`src/rtl/prga_check.sv`:
```
// ARC4 pseudo-random generation stage with printable-ASCII screening.
// Reads a length-prefixed ciphertext from CT memory and XORs it with the
// keystream taken from S, swapping S as it goes. It writes the length-prefixed
// plaintext to PT memory and flags whether every byte is in 0x20..0x7E.
// All outputs are decoded from the state register and internal registers,
// so there is no combinational path from any input to any output.
module prga_check (
    input  logic       clk,
    input  logic       rst_n,
    input  logic       en,
    output logic       rdy,
    output logic       pt_ok,
    output logic [7:0] s_addr,
    input  logic [7:0] s_rddata,
    output logic [7:0] s_wrdata,
    output logic       s_wren,
    output logic [7:0] ct_addr,
    input  logic [7:0] ct_rddata,
    output logic [7:0] pt_addr,
    output logic [7:0] pt_wrdata,
    output logic       pt_wren
);

    typedef enum logic [3:0] {
        IDLE, RD_LEN, WT_LEN, WR_LEN,
        RD_SI, WT_SI, RD_SJ, WT_SJ, WR_SI, WR_SJ,
        RD_PAD, WT_PAD, WR_PT, DONE
    } state_t;

    state_t     state, state_next;
    logic [7:0] i, j, k, len;
    logic [7:0] si, sj, ctb;
    // Plaintext byte registered at the end of WT_PAD so the PT data output
    // does not depend combinationally on s_rddata.
    logic [7:0] pt_byte;

    // State register.
    // NOTE: sequential state uses non-blocking (<=) assignments so every flop
    // samples the pre-edge values of its neighbours.
    always_ff @(posedge clk or negedge rst_n) begin
        if (!rst_n) state <= IDLE;
        else        state <= state_next;
    end

    // Next-state logic for the length phase and the 9-state per-byte loop.
    // NOTE: the default assignment at the top keeps this block latch-free.
    always_comb begin
        state_next = state;
        case (state)
            IDLE:    if (en) state_next = RD_LEN;
            RD_LEN:  state_next = WT_LEN;
            WT_LEN:  state_next = WR_LEN;
            WR_LEN:  state_next = (len == 8'd0) ? DONE : RD_SI;
            RD_SI:   state_next = WT_SI;
            WT_SI:   state_next = RD_SJ;
            RD_SJ:   state_next = WT_SJ;
            WT_SJ:   state_next = WR_SI;
            WR_SI:   state_next = WR_SJ;
            WR_SJ:   state_next = RD_PAD;
            RD_PAD:  state_next = WT_PAD;
            WT_PAD:  state_next = WR_PT;
            WR_PT:   state_next = (k == len) ? DONE : RD_SI;
            DONE:    state_next = IDLE;
            default: state_next = IDLE;
        endcase
    end

    // Datapath registers: indices, captured memory words and the screen flag.
    always_ff @(posedge clk or negedge rst_n) begin
        if (!rst_n) begin
            i       <= 8'd0;
            j       <= 8'd0;
            k       <= 8'd0;
            len     <= 8'd0;
            si      <= 8'd0;
            sj      <= 8'd0;
            ctb     <= 8'd0;
            pt_byte <= 8'd0;
            pt_ok   <= 1'b0;
        end else begin
            case (state)
                IDLE: if (en) begin
                    i     <= 8'd0;
                    j     <= 8'd0;
                    k     <= 8'd1;
                    pt_ok <= 1'b1;
                end
                WT_LEN: len <= ct_rddata;
                WR_LEN: i <= 8'd1;
                WT_SI: begin
                    si  <= s_rddata;
                    ctb <= ct_rddata;
                    j   <= j + s_rddata;
                end
                WT_SJ:  sj <= s_rddata;
                WT_PAD: pt_byte <= s_rddata ^ ctb;
                WR_PT: begin
                    if (pt_byte < 8'h20 || pt_byte > 8'h7E) pt_ok <= 1'b0;
                    if (k != len) begin
                        k <= k + 8'd1;
                        i <= i + 8'd1;
                    end
                end
                default: ;
            endcase
        end
    end

    // Memory-port decode; WT states hold their RD address so the RAM output
    // stays stable through the capture edge.
    always_comb begin
        rdy       = (state == IDLE);
        s_addr    = 8'd0;
        s_wrdata  = 8'd0;
        s_wren    = 1'b0;
        ct_addr   = 8'd0;
        pt_addr   = 8'd0;
        pt_wrdata = 8'd0;
        pt_wren   = 1'b0;
        case (state)
            WR_LEN: begin
                pt_wrdata = len;
                pt_wren   = 1'b1;
            end
            RD_SI, WT_SI: begin
                s_addr  = i;
                ct_addr = k;
            end
            RD_SJ, WT_SJ: s_addr = j;
            WR_SI: begin
                s_addr   = i;
                s_wrdata = sj;
                s_wren   = 1'b1;
            end
            WR_SJ: begin
                s_addr   = j;
                s_wrdata = si;
                s_wren   = 1'b1;
            end
            RD_PAD, WT_PAD: s_addr = si + sj;
            WR_PT: begin
                pt_addr   = k;
                pt_wrdata = pt_byte;
                pt_wren   = 1'b1;
            end
            default: ;
        endcase
    end

endmodule

```
`config.mk`:
```
export PLATFORM = asap7
export DESIGN_NAME = prga_check
export DESIGN_NICKNAME = d
export VERILOG_FILES = /design/src/rtl/prga_check.sv
export SDC_FILE = /design/constraint.sdc
export NUM_CORES = 1
export LEC_CHECK = 0
export BUFFER_PORTS_ARGS = -buffer_cell BUFx4_ASAP7_75t_R
export CORE_MARGIN = 1
export CORE_UTILIZATION = 24
export CORNER = BC
export DETAILED_ROUTE_END_ITERATION = 8
export HOLD_SLACK_MARGIN = 12.0
export PLACE_DENSITY = 0.44
export SETUP_SLACK_MARGIN = 2.0
export SYNTH_ARGS = -nofsm -noshare
export SYNTH_HDL_FRONTEND = slang
export SYNTH_SLANG_ARGS = --single-unit
```
`constraint.sdc`:
```
# times in ps, capacitances in fF
create_clock -name clk -period 290 [get_ports clk]
set_clock_uncertainty 5 [all_clocks]
set_input_delay 0 -clock clk [delete_from_list [all_inputs] [get_ports clk]]
set_output_delay 0 -clock clk [all_outputs]
set_load 3 [all_outputs]
```
==> impl_metrics.prom, run 1 <==
# TYPE chip_impl_metric gauge
chip_impl_info{name="run_status",value="complete, no violations"} 1
chip_impl_metric{name="clkSinkCount",unit=""} 69
chip_impl_metric{name="synth_sequential_area_ratio",unit="%"} 38.5
chip_impl_metric{name="max_slew_margin",unit="%"} 16.8
chip_impl_info{name="netlist_top_cells_area",value="DFFASRHQNx1_ASAP7_75t_R (38%), XNOR2x2_ASAP7_75t_R (7.1%), NOR2x1_ASAP7_75t_R (6.2%)"} 1
chip_impl_metric{name="worstMarginPinSlew",unit="ps"} 266
chip_impl_metric{name="pwr_dens",unit="nW/µm²"} 28200
chip_impl_metric{name="dr_total_vias",unit=""} 5386
chip_impl_metric{name="yosys_warning_count",unit=""} 1
chip_impl_metric{name="clk_pin_slew_worst_paths",unit="ps"} 19
chip_impl_metric{name="fp.dieH",unit="µm"} 18.8
chip_impl_metric{name="finalWorstPathRequiredPeriod",unit="ps"} 288
chip_impl_metric{name="maxSlewViolCount",unit=""} 0
chip_impl_metric{name="grt_pass1_wl",unit="µm"} 2720
chip_impl_metric{name="endpoint_required_time_on_the_critical_path",unit="ps"} 285
chip_impl_metric{name="post_synth_inst_count",unit=""} 476
chip_impl_metric{name="clock.fmax",unit="MHz"} 3470
chip_impl_metric{name="syn_area_per_cell",unit="µm²"} 0.143
chip_impl_info{name="setup.worst_path.class",value="reg -> out"} 1
chip_impl_metric{name="synth_seq_cells",unit=""} 69
chip_impl_metric{name="core_area",unit="µm²"} 281
chip_impl_info{name="synth_area_leader_cell",value="DFFASRHQNx1_ASAP7_75t_R"} 1
chip_impl_metric{name="die_w",unit="µm"} 18.8
chip_impl_metric{name="post_route_cells_drive_above_1_share",unit="%"} 46.0
chip_impl_info{name="dominantRegCellSynth",value="DFFASRHQNx1_ASAP7_75t_R"} 1
chip_impl_metric{name="max_cap_viol_count",unit=""} 0
chip_impl_metric{name="crit_fanout",unit=""} 2
chip_impl_info{name="rsz0062_at_grt",value="yes"} 1
chip_impl_metric{name="reg2reg_setup_slack",unit="ps"} 17
chip_impl_info{name="worstSetupStartpointType",value="flop"} 1
chip_impl_metric{name="arrival",unit="ps"} 283
chip_impl_metric{name="htree_num_levels",unit=""} 3
chip_impl_metric{name="timing.final.crit_share",unit="%"} 99.2
chip_impl_metric{name="power",unit="mW"} 2.52
chip_impl_metric{name="syn_area",unit="µm²"} 68.0
chip_impl_metric{name="post-place-ws",unit="ps"} 19.9
chip_impl_metric{name="finalSetupViolCount",unit=""} 0
chip_impl_metric{name="worstSkewPairLatency",unit="ps"} 48
chip_impl_metric{name="postLayoutSetupSlackWorst",unit="ps"} 2.19
chip_impl_metric{name="dieArea",unit="µm²"} 354
chip_impl_metric{name="finish.net_count",unit=""} 724
chip_impl_metric{name="dr.first_iter.drc_count",unit=""} 113
chip_impl_metric{name="dp_hpwl",unit="µm"} 1280
chip_impl_metric{name="finalHoldViolations",unit=""} 0
chip_impl_metric{name="proportion_of_synthesized_flip_flops_having_asynchronous_set_or_reset",unit="%"} 100
chip_impl_metric{name="dp.cells",unit=""} 727
chip_impl_metric{name="drt.antenna.violating_nets",unit=""} 0
chip_impl_metric{name="num_antenna_cells",unit=""} 0
chip_impl_metric{name="yosys.cell_types.count",unit=""} 40
chip_impl_metric{name="max-clock-path-buffers",unit=""} 2
chip_impl_metric{name="synthDominantCellAreaShare",unit="%"} 38.5
chip_impl_info{name="yosys.cell_count.top_type",value="DFFASRHQNx1_ASAP7_75t_R"} 1
chip_impl_info{name="cp-end-kind",value="primary output"} 1
chip_impl_metric{name="drt-vias-per-instance",unit=""} 6.47
chip_impl_metric{name="area_delta_synth_final",unit="%"} 31.2
chip_impl_metric{name="top_level_ports",unit=""} 63
chip_impl_metric{name="core.rowCount",unit=""} 62
chip_impl_metric{name="grt_start_max_net_pins",unit=""} 70
chip_impl_info{name="synth_commonest_cells",value="DFFASRHQNx1_ASAP7_75t_R (69), NOR2x1_ASAP7_75t_R (48), AO21x1_ASAP7_75t_R (43), INVx1_ASAP7_75t_R (39), NAND2x1_ASAP7_75t_R (33)"} 1
chip_impl_metric{name="route.detailed.wl_per_inst",unit="µm"} 2.14
chip_impl_metric{name="floorplan.initialDensity",unit="%"} 24.2
chip_impl_info{name="hp-class",value="in -> async"} 1
chip_impl_metric{name="route.detailed.drc",unit=""} 0
chip_impl_metric{name="gpl.final_weighted_congestion",unit=""} 0.570
chip_impl_metric{name="leakagePower",unit="nW"} 49.4
chip_impl_metric{name="globalRoute.totalOverflow",unit=""} 0
chip_impl_metric{name="hold_ws",unit="ps"} 10.7
chip_impl_metric{name="drt_pass1_iterations",unit=""} 4
chip_impl_metric{name="final-instance-count-excl-fill",unit=""} 832
chip_impl_metric{name="wl",unit="µm"} 1780
chip_impl_info{name="root_buf_cell",value="BUFx4_ASAP7_75t_R"} 1
chip_impl_metric{name="number_of_i_o_port_buffers",unit=""} 62
chip_impl_metric{name="grt_pass1_vias",unit=""} 4939
chip_impl_metric{name="groute.usage.overall",unit="%"} 6.14
chip_impl_metric{name="cts-buffers-inserted",unit=""} 9
chip_impl_info{name="cts_tree",value="done"} 1
chip_impl_metric{name="irDropWorstVdd",unit="mV"} 5.61
-- kinds of logic after synthesis --
kind of cell | synth area share, %
adder cells (fa/ha/maj) | 2.53
flip-flops | 38.5
AO/OA/AOI/OAI | 20.9
AND/OR/NAND/NOR | 21.3
XOR/XNOR | 9.93
other | 0.0644
buffers and inverters | 6.69
-- per-layer routing --
metal  up-vias  GRT usage, %  wire length (µm)
M7           -             0                 0
M6           0             0                 0
M5           0          2.19                64
M4          61          1.47               127
M3         246          12.2               872
M2        3067          14.1               714
M1        2012             -                 -
-- per-stage QoR --
stage	util [%]	setup TNS, ps	area (µm²)
after floorplan	-	0	70.9
after global placement	28.8	0	81.0
after detailed placement	28.8	0	81.0
after CTS	31.7	0	89.1
after global routing	31.7	-8.07	89.2
final	31.7	0	89.2
-- area by class of cell --
class / instances / area (µm²)
Clock buffer: 11 / 1.06
Tie cell: 69 / 3.02
Fill cell: 1392 / 192
Multi-Input combinational cell: 331 / 37.2
Clock inverter: 5 / 0.437
Tap cell: 124 / 3.62
Timing Repair Buffer: 184 / 16.0
Sequential cell: 69 / 26.2
Inverter: 39 / 1.72
-- registers in the layout, indices dropped and copies added, names as in the netlist --
register	flops
ctb	8
i	8
j	8
k	8
len	8
pt_byte	8
si	8
sj	8
state	4
pt_ok	1
-- critical path, stage by stage (launching register included) --
cell and delay [ps]:
DFFASRHQNx1_ASAP7_75t_R 46, NOR2x1_ASAP7_75t_R 15, FAx1_ASAP7_75t_R 25, MAJx2_ASAP7_75t_R 23, MAJx2_ASAP7_75t_R 20, MAJx2_ASAP7_75t_R 19
MAJx2_ASAP7_75t_R 18, XNOR2x2_ASAP7_75t_R 24, AO222x2_ASAP7_75t_R 31, BUFx6f_ASAP7_75t_R 14
-- path summary, 6_finish.rpt --
path / start / end / depth (start not counted)
hold reg to reg: j[0] / j[0] / 1
setup / recovery: si[0] / s_addr[6] / 9
hold / removal: rst_n / si[3] / 3
setup reg to reg: state[3] / i[7] / 7
min in group clk: ct_rddata[3] / ctb[3] / 6
max in group asynchronous: rst_n / ctb[3] / 3
-- placed cells by master, fill, tap and decap left out, types with 3 or more instances in the layout --
master	n
AND2x2_ASAP7_75t_R	26
AND3x1_ASAP7_75t_R	16
AND4x1_ASAP7_75t_R	8
AO21x1_ASAP7_75t_R	43
AO221x1_ASAP7_75t_R	6
AO222x2_ASAP7_75t_R	8
AOI21x1_ASAP7_75t_R	4
AOI221x1_ASAP7_75t_R	3
BUFx2_ASAP7_75t_R	84
BUFx3_ASAP7_75t_R	39
BUFx4_ASAP7_75t_R	69
BUFx6f_ASAP7_75t_R	3
DFFASRHQNx1_ASAP7_75t_R	69
INVx1_ASAP7_75t_R	38
MAJx2_ASAP7_75t_R	10
NAND2x1_ASAP7_75t_R	33
NOR2x1_ASAP7_75t_R	48
OA211x2_ASAP7_75t_R	13
OA21x2_ASAP7_75t_R	11
OA22x2_ASAP7_75t_R	5
OAI21x1_ASAP7_75t_R	11
OAI22x1_ASAP7_75t_R	9
OR2x2_ASAP7_75t_R	3
OR3x1_ASAP7_75t_R	10
OR4x1_ASAP7_75t_R	4
OR5x1_ASAP7_75t_R	5
TIEHIx1_ASAP7_75t_R	69
XNOR2x2_ASAP7_75t_R	30
XOR2x2_ASAP7_75t_R	11
-- report_power, final --
group,switching (mW),internal [mW]
combinational,0.712,0.860
clock,0.145,0.0941
sequential,0.167,0.540
total,1.02,1.49
-- what timing repair did --
| action | CTS | global route |
|---|---|---|
| resized for setup | 4 | 1 |
| hold endpoints to repair | 127 | 0 |
| hold buffers | 82 | 0 |
| setup buffers | 7 | 0 |
| pin swaps | 3 | 5 |
| setup endpoints to repair | 2 | 2 |
Note: power is estimated with default switching activity, not from simulation.
==> run 2: changes to the inputs <==
--- a/config.mk
+++ b/config.mk
@@ -12,5 +12,5 @@
 export DETAILED_ROUTE_END_ITERATION = 8
 export HOLD_SLACK_MARGIN = 12.0
-export PLACE_DENSITY = 0.44
+export PLACE_DENSITY = 0.39
 export SETUP_SLACK_MARGIN = 2.0
 export SYNTH_ARGS = -nofsm -noshare
--- a/constraint.sdc
+++ b/constraint.sdc
@@ -4,3 +4,3 @@
 set_input_delay 0 -clock clk [delete_from_list [all_inputs] [get_ports clk]]
 set_output_delay 0 -clock clk [all_outputs]
-set_load 3 [all_outputs]
+set_load 10 [all_outputs]
==> run 2 against run 1 <==
Against the previous run:
- global-route usage up 0.15 points
- maximum frequency down 2.3%
- final cell count up 1.2%
- sequential power about the same
- critical path depth unchanged
- combinational power up 10%
- critical path type unchanged
- utilization up 0.54 points
- the flow now finishes with violations (negative setup slack)
- hold slack better by 4.6 ps
- total power up 6.3%
- clock power up 4%
- die area unchanged
==> impl_metrics.prom, run 2 (synthesis results as in run 1) <==
# TYPE chip_impl_metric gauge
chip_impl_info{name="run_status",value="finished, violations left"} 1
chip_impl_info{name="failed_checks",value="negative setup slack"} 1
chip_impl_metric{name="finalWorstPathRequiredPeriod",unit="ps"} 295
chip_impl_metric{name="number_of_i_o_port_buffers",unit=""} 62
chip_impl_metric{name="irDropWorstVdd",unit="mV"} 6.18
chip_impl_metric{name="m3_wirelength",unit="µm"} 876
chip_impl_metric{name="core_area",unit="µm²"} 281
chip_impl_metric{name="final_util",unit="%"} 32.3
chip_impl_metric{name="arrival",unit="ps"} 290
chip_impl_metric{name="dieArea",unit="µm²"} 354
chip_impl_metric{name="reg2reg_setup_slack",unit="ps"} 17
chip_impl_metric{name="top_level_ports",unit=""} 63
chip_impl_metric{name="post_route_cells_drive_above_1_share",unit="%"} 46.8
chip_impl_metric{name="groute.usage.overall",unit="%"} 6.29
chip_impl_metric{name="core.rowCount",unit=""} 62
chip_impl_info{name="crit_path_start",value="sj[0]"} 1
chip_impl_info{name="top_layer",value="M5"} 1
chip_impl_metric{name="num_antenna_cells",unit=""} 0
chip_impl_metric{name="postLayoutSetupSlackWorst",unit="ps"} -4.52
chip_impl_metric{name="fp.dieH",unit="µm"} 18.8
chip_impl_metric{name="ff2ff_path_depth",unit=""} 8
chip_impl_metric{name="clock.fmax",unit="MHz"} 3400
chip_impl_metric{name="finalHoldViolations",unit=""} 0
chip_impl_metric{name="place_area",unit="µm²"} 81.2
chip_impl_metric{name="area_delta_synth_final",unit="%"} 33.4
chip_impl_metric{name="clk_pin_slew_worst_paths",unit="ps"} 19
chip_impl_info{name="worstSetupEndpoint",value="s_addr[6]"} 1
chip_impl_metric{name="pwr_dens",unit="nW/µm²"} 29500
chip_impl_info{name="cts_tree",value="done"} 1
chip_impl_metric{name="max_cap_viol_count",unit=""} 0
chip_impl_metric{name="crit_fanout",unit=""} 2
chip_impl_metric{name="route.layer.m2.wl",unit="µm"} 825
chip_impl_metric{name="worstMarginPinSlew",unit="ps"} 124
chip_impl_metric{name="leakagePower",unit="nW"} 50.6
chip_impl_info{name="setup.worst_path.class",value="reg -> out"} 1
chip_impl_metric{name="cts-buffers-inserted",unit=""} 9
chip_impl_metric{name="m4_wirelength",unit="µm"} 84
chip_impl_metric{name="fillers",unit=""} 1400
chip_impl_metric{name="wl",unit="µm"} 1840
chip_impl_metric{name="clock_power_share",unit="%"} 9.3
chip_impl_info{name="root_buf_cell",value="BUFx4_ASAP7_75t_R"} 1
chip_impl_metric{name="drt.antenna.violating_nets",unit=""} 0
chip_impl_metric{name="timing.final.crit_share",unit="%"} 102
chip_impl_metric{name="sequentialPowerShare",unit="%"} 26.3
chip_impl_metric{name="drt-vias-per-instance",unit=""} 6.54
chip_impl_metric{name="globalRoute.totalOverflow",unit=""} 0
chip_impl_metric{name="finalSetupViolCount",unit=""} 2
chip_impl_metric{name="max_slew_margin",unit="%"} 61.2
chip_impl_info{name="hp-class",value="in -> reg"} 1
chip_impl_metric{name="power_switching",unit="mW"} 1.17
chip_impl_metric{name="grt_pass1_vias",unit=""} 4981
chip_impl_metric{name="dr.first_iter.drc_count",unit=""} 98
chip_impl_metric{name="floorplan.initialDensity",unit="%"} 24.2
chip_impl_metric{name="post-place-ws",unit="ps"} 21.3
chip_impl_metric{name="drt_pass1_iterations",unit=""} 4
chip_impl_metric{name="grt_pass1_wl",unit="µm"} 2790
chip_impl_metric{name="route.detailed.drc",unit=""} 0
chip_impl_metric{name="dr_total_vias",unit=""} 5505
chip_impl_info{name="rsz0062_at_grt",value="yes"} 1
chip_impl_metric{name="clkSinkCount",unit=""} 69
chip_impl_metric{name="grt_start_max_net_pins",unit=""} 70
chip_impl_metric{name="gpl.final_weighted_congestion",unit=""} 0.550
chip_impl_info{name="layout_common_cells",value="BUFx2_ASAP7_75t_R (89), BUFx4_ASAP7_75t_R (69), DFFASRHQNx1_ASAP7_75t_R (69), TIEHIx1_ASAP7_75t_R (69), NOR2x1_ASAP7_75t_R (48)"} 1
chip_impl_info{name="cp-end-kind",value="primary output"} 1
chip_impl_metric{name="route.detailed.wl_per_inst",unit="µm"} 2.18
chip_impl_metric{name="endpoint_required_time_on_the_critical_path",unit="ps"} 285
chip_impl_metric{name="finish.net_count",unit=""} 734
chip_impl_metric{name="worstSkewPairLatency",unit="ps"} 49
chip_impl_metric{name="finish.instance_area",unit="µm²"} 90.7
chip_impl_info{name="endpoint_of_the_worst_register_to_register_path",value="i[7]"} 1
chip_impl_metric{name="max-clock-path-buffers",unit=""} 2
chip_impl_info{name="worstSetupStartpointType",value="flop"} 1
chip_impl_info{name="r2r_start",value="state[2]"} 1
chip_impl_metric{name="maxSlewViolCount",unit=""} 0
chip_impl_metric{name="htree_num_levels",unit=""} 3
chip_impl_metric{name="die_w",unit="µm"} 18.8
chip_impl_info{name="most_common_cell_after_layout_fill_and_taps_aside",value="BUFx2_ASAP7_75t_R"} 1
chip_impl_metric{name="share_comb_of_total_power",unit="%"} 64.4
chip_impl_metric{name="sw_frac_of_total",unit="%"} 43.8
chip_impl_metric{name="power.internal",unit="mW"} 1.50
chip_impl_metric{name="dp_hpwl",unit="µm"} 1320
==> run 2: critical path, cell delays in order, from the launching register on <==
cell	delay (ps)
DFFASRHQNx1_ASAP7_75t_R	47
NOR2x1_ASAP7_75t_R	14
FAx1_ASAP7_75t_R	21
MAJx2_ASAP7_75t_R	25
MAJx2_ASAP7_75t_R	22
MAJx2_ASAP7_75t_R	21
MAJx2_ASAP7_75t_R	20
XNOR2x2_ASAP7_75t_R	19
AO222x2_ASAP7_75t_R	32
BUFx6f_ASAP7_75t_R	17
==> run 2: metal layers <==
layer / track usage (%) / up-vias
M3: 12.1 / 266
M5: 1.77 / 0
M7: 0 / -
M1: - / 2032
M2: 15.7 / 3149
M6: 0 / 0
M4: 1.13 / 58
==> run 2: repair_timing <==
action / CTS / global route
pin swaps: 7 / 1
gates resized for setup: 5 / 0
endpoints found under the setup margin: 2 / 2
hold buffers: 84 / 4
setup buffers: 6 / 1
endpoints found under the hold margin: 127 / 38
==> run 2: how the worst min path moves through the flow <==
stage	to	cells past startpoint	from	slack [ps]
2_1_floorplan	ctb[0]	0	rst_n	-22
3_3_place_gp	len[7]	2	ct_rddata[7]	16
3_5_place_dp	len[7]	2	ct_rddata[7]	17
4_1_cts	si[0]	6	s_rddata[0]	13
5_1_grt	si[0]	6	s_rddata[0]	14
6_report	si[0]	6	s_rddata[0]	15
==> run 2: layout make-up <==
cell class	count	area, µm²	share of cell area (%)
Multi-Input combinational cell	331	37.2	41.0
Sequential cell	69	26.2	28.8
Timing Repair Buffer	194	17.2	19.0
Tap cell	124	3.62	3.99
Tie cell	69	3.02	3.33
Inverter	39	1.72	1.90
Clock buffer	10	0.991	1.09
Clock inverter	6	0.773	0.852
==> run 2: through the flow <==
stage          power [mW]  TNS (ps)  hold WS (ps)  std cells
6_report             2.68     -4.54          15.2        842
5_1_grt              2.78     -20.1          14.5        842
4_1_cts              2.68     -8.68          12.6        835
3_5_place_dp         2.33         0          16.5        729
3_3_place_gp         2.33         0          16.2        729
2_1_floorplan        2.04         0         -21.9        544
==> run 2: power groups by stage <==
stage          Combinational [mW]  Clock, mW  Sequential (mW)
2_1_floorplan                1.35          0            0.697
3_3_place_gp                 1.62          0            0.714
3_5_place_dp                 1.62          0            0.714
4_1_cts                      1.72      0.255            0.705
5_1_grt                      1.79      0.265            0.716
6_report                     1.73      0.249            0.704
==> run 3: changes to the inputs <==
CORE_UTILIZATION = 59   (was 24)
PLACE_DENSITY = 0.79   (was 0.39)
==> run 3 against run 2 <==
Against the previous run:
- the flow still finishes with violations (negative setup slack)
- cell area down 3.5%
- die area shrank 54%
- global-route usage up 5.6 points
- combinational power is 3% lower
- via count shrank 1.8%
- critical endpoint unchanged
- sequential share of layout area rose by 1.0 points
- first-iteration DRC count grew 32%
==> impl_metrics.prom, run 3 (synthesis results as in run 1) <==
# TYPE chip_impl_metric gauge
chip_impl_metric{name="hold_ws",unit="ps"} 13.5
chip_impl_info{name="most_common_cell_after_layout_fill_and_taps_aside",value="BUFx2_ASAP7_75t_R"} 1
chip_impl_metric{name="grt_start_max_net_pins",unit=""} 70
chip_impl_info{name="hp-class",value="in -> reg"} 1
chip_impl_info{name="worstSetupStartpointType",value="flop"} 1
chip_impl_metric{name="clkSinkCount",unit=""} 69
chip_impl_metric{name="grt_pass1_vias",unit=""} 4927
chip_impl_metric{name="power",unit="mW"} 2.66
chip_impl_metric{name="number_of_i_o_port_buffers",unit=""} 62
chip_impl_info{name="setup.worst_path.class",value="reg -> out"} 1
chip_impl_metric{name="route.layer.m2.wl",unit="µm"} 522
chip_impl_metric{name="final-instance-count-excl-fill",unit=""} 774
chip_impl_metric{name="endpoint_required_time_on_the_critical_path",unit="ps"} 285
chip_impl_metric{name="post_route_cells_drive_above_1_share",unit="%"} 45.3
chip_impl_metric{name="drt-vias-per-instance",unit=""} 6.99
chip_impl_metric{name="dp_hpwl",unit="µm"} 1060
chip_impl_metric{name="max_cap_viol_count",unit=""} 0
chip_impl_metric{name="globalRoute.totalOverflow",unit=""} 0
chip_impl_metric{name="m4_wirelength",unit="µm"} 194
chip_impl_metric{name="core_area",unit="µm²"} 113
chip_impl_metric{name="finalSetupViolCount",unit=""} 2
chip_impl_metric{name="floorplan.initialDensity",unit="%"} 60.4
chip_impl_metric{name="grt_pass1_wl",unit="µm"} 2480
chip_impl_metric{name="finalHoldViolations",unit=""} 0
chip_impl_metric{name="dp.cells",unit=""} 672
chip_impl_info{name="layout_common_cells",value="BUFx2_ASAP7_75t_R (77), DFFASRHQNx1_ASAP7_75t_R (69), TIEHIx1_ASAP7_75t_R (69)"} 1
chip_impl_metric{name="clk_pin_slew_worst_paths",unit="ps"} 20
chip_impl_metric{name="cts-buffers-inserted",unit=""} 9
chip_impl_info{name="cp-end-kind",value="primary output"} 1
chip_impl_info{name="rsz0062_at_grt",value="yes"} 1
chip_impl_metric{name="worstSkewPairLatency",unit="ps"} 48
chip_impl_info{name="crit_top_cell",value="MAJx2_ASAP7_75t_R"} 1
chip_impl_metric{name="core.rowCount",unit=""} 39
chip_impl_info{name="critical-path-slowest-cell",value="DFFASRHQNx1_ASAP7_75t_R"} 1
chip_impl_metric{name="crit_fanout",unit=""} 2
chip_impl_metric{name="irDropWorstVdd",unit="mV"} 13.5
chip_impl_metric{name="groute.usage.overall",unit="%"} 11.9
chip_impl_metric{name="gpl.final_weighted_congestion",unit=""} 0.535
chip_impl_metric{name="fp.dieH",unit="µm"} 12.7
chip_impl_metric{name="die_w",unit="µm"} 12.7
chip_impl_metric{name="finalWorstPathRequiredPeriod",unit="ps"} 291
chip_impl_metric{name="clock.fmax",unit="MHz"} 3440
chip_impl_metric{name="critPathBufInv",unit=""} 1
chip_impl_metric{name="postLayoutSetupSlackWorst",unit="ps"} -1.01
chip_impl_metric{name="pwr_dens",unit="nW/µm²"} 30400
chip_impl_metric{name="finish.net_count",unit=""} 712
chip_impl_metric{name="top_level_ports",unit=""} 63
chip_impl_metric{name="slowest_delay",unit="ps"} 47
chip_impl_metric{name="timing.final.crit_share",unit="%"} 100
chip_impl_info{name="ordered_cell_list_for_the_critical_path",value="NOR2x1 -> FAx1 -> MAJx2 -> MAJx2 -> MAJx2 -> MAJx2 -> XNOR2x2 -> AO222x2 -> BUFx6f"} 1
chip_impl_metric{name="place_area",unit="µm²"} 78.8
chip_impl_metric{name="m3_wirelength",unit="µm"} 804
chip_impl_info{name="critical-path-top-delay-family",value="adder cells"} 1
chip_impl_metric{name="num_antenna_cells",unit=""} 0
chip_impl_metric{name="dieArea",unit="µm²"} 162
chip_impl_metric{name="drt.antenna.violating_nets",unit=""} 0
chip_impl_info{name="run_status",value="finished, violations left"} 1
chip_impl_metric{name="htree_num_levels",unit=""} 3
chip_impl_metric{name="finish.instance_area",unit="µm²"} 87.5
chip_impl_info{name="top_layer",value="M5"} 1
chip_impl_info{name="failed_checks",value="negative setup slack"} 1
chip_impl_metric{name="route.detailed.drc",unit=""} 0
chip_impl_metric{name="area_delta_synth_final",unit="%"} 28.8
chip_impl_metric{name="drt_pass1_iterations",unit=""} 4
chip_impl_metric{name="wl",unit="µm"} 1560
chip_impl_info{name="cts_tree",value="done"} 1
chip_impl_metric{name="maxSlewViolCount",unit=""} 0
chip_impl_metric{name="leakagePower",unit="nW"} 49.0
chip_impl_metric{name="arrival",unit="ps"} 286
chip_impl_metric{name="max-clock-path-buffers",unit=""} 2
chip_impl_metric{name="post-place-ws",unit="ps"} 20.7
chip_impl_metric{name="dr_total_vias",unit=""} 5408
chip_impl_metric{name="worstMarginPinSlew",unit="ps"} 233
chip_impl_metric{name="dr.first_iter.drc_count",unit=""} 129
chip_impl_metric{name="max_slew_margin",unit="%"} 27.1
chip_impl_metric{name="route.detailed.wl_per_inst",unit="µm"} 2.02
chip_impl_info{name="root_buf_cell",value="BUFx4_ASAP7_75t_R"} 1
-- run 3: per-stage QoR --
stage	util [%]	TNS, ps
after CTS	77.5	-0.534
after global routing	77.7	-13.8
final	77.7	-1.26
after floorplan	-	0
after global placement	70.0	0
after detailed placement	70.0	0
-- run 3: path summary, 6_finish.rpt --
kind | start | end | slack (ps) | cells after the start
setup / recovery | si[0] | s_addr[6] | -1 | 9
hold reg to reg | j[0] | j[0] | 35 | 1
hold / removal | ct_rddata[5] | ctb[5] | 14 | 6
min in group asynchronous | rst_n | si[2] | 15 | 3
max in group asynchronous | rst_n | pt_byte[6] | 219 | 3
setup reg to reg | state[2] | i[7] | 16 | 8
-- run 3: area by class of cell --
cell class	instances	area, µm²
Tie cell	69	3.02
Inverter	39	1.74
Sequential cell	69	26.2
Clock buffer	10	1.15
Clock inverter	6	1.05
Tap cell	78	2.27
Multi-Input combinational cell	331	37.2
Fill cell	550	25.1
Timing Repair Buffer	172	14.9
-- run 3: power by group --
part | switching, mW | total (mW) | internal (mW)
clock | 0.156 | 0.271 | 0.115
sequential | 0.182 | 0.721 | 0.539
combinational | 0.825 | 1.67 | 0.845
-- run 3: routing by layer --
| metal | track usage (%) | up-vias |
|---|---|---|
| M3 | 24.6 | 435 |
| M1 | - | 1988 |
| M6 | 0 | 0 |
| M5 | 2.82 | 0 |
| M7 | 0 | - |
| M4 | 2.44 | 55 |
| M2 | 28.1 | 2930 |
-- run 3: worst register-to-register path, stage by stage, from the launching register on --
cell and delay [ps]:
DFFASRHQNx1_ASAP7_75t_R 56, BUFx3_ASAP7_75t_R 26, AND2x2_ASAP7_75t_R 20, AOI221x1_ASAP7_75t_R 22, AO31x2_ASAP7_75t_R 26, OR5x1_ASAP7_75t_R 45
OR4x1_ASAP7_75t_R 36, XNOR2x1_ASAP7_75t_R 12, AND2x4_ASAP7_75t_R 15
-- run 3: repair_timing --
item / in CTS / in global routing
setup endpoints to repair: 2 / 2
pin swaps: 6 / 2
cloned: 0 / 0
endpoints found under the hold margin: 127 / 1
gates resized for setup: 5 / 2
hold buffers: 76 / 1
setup buffers: 7 / 2
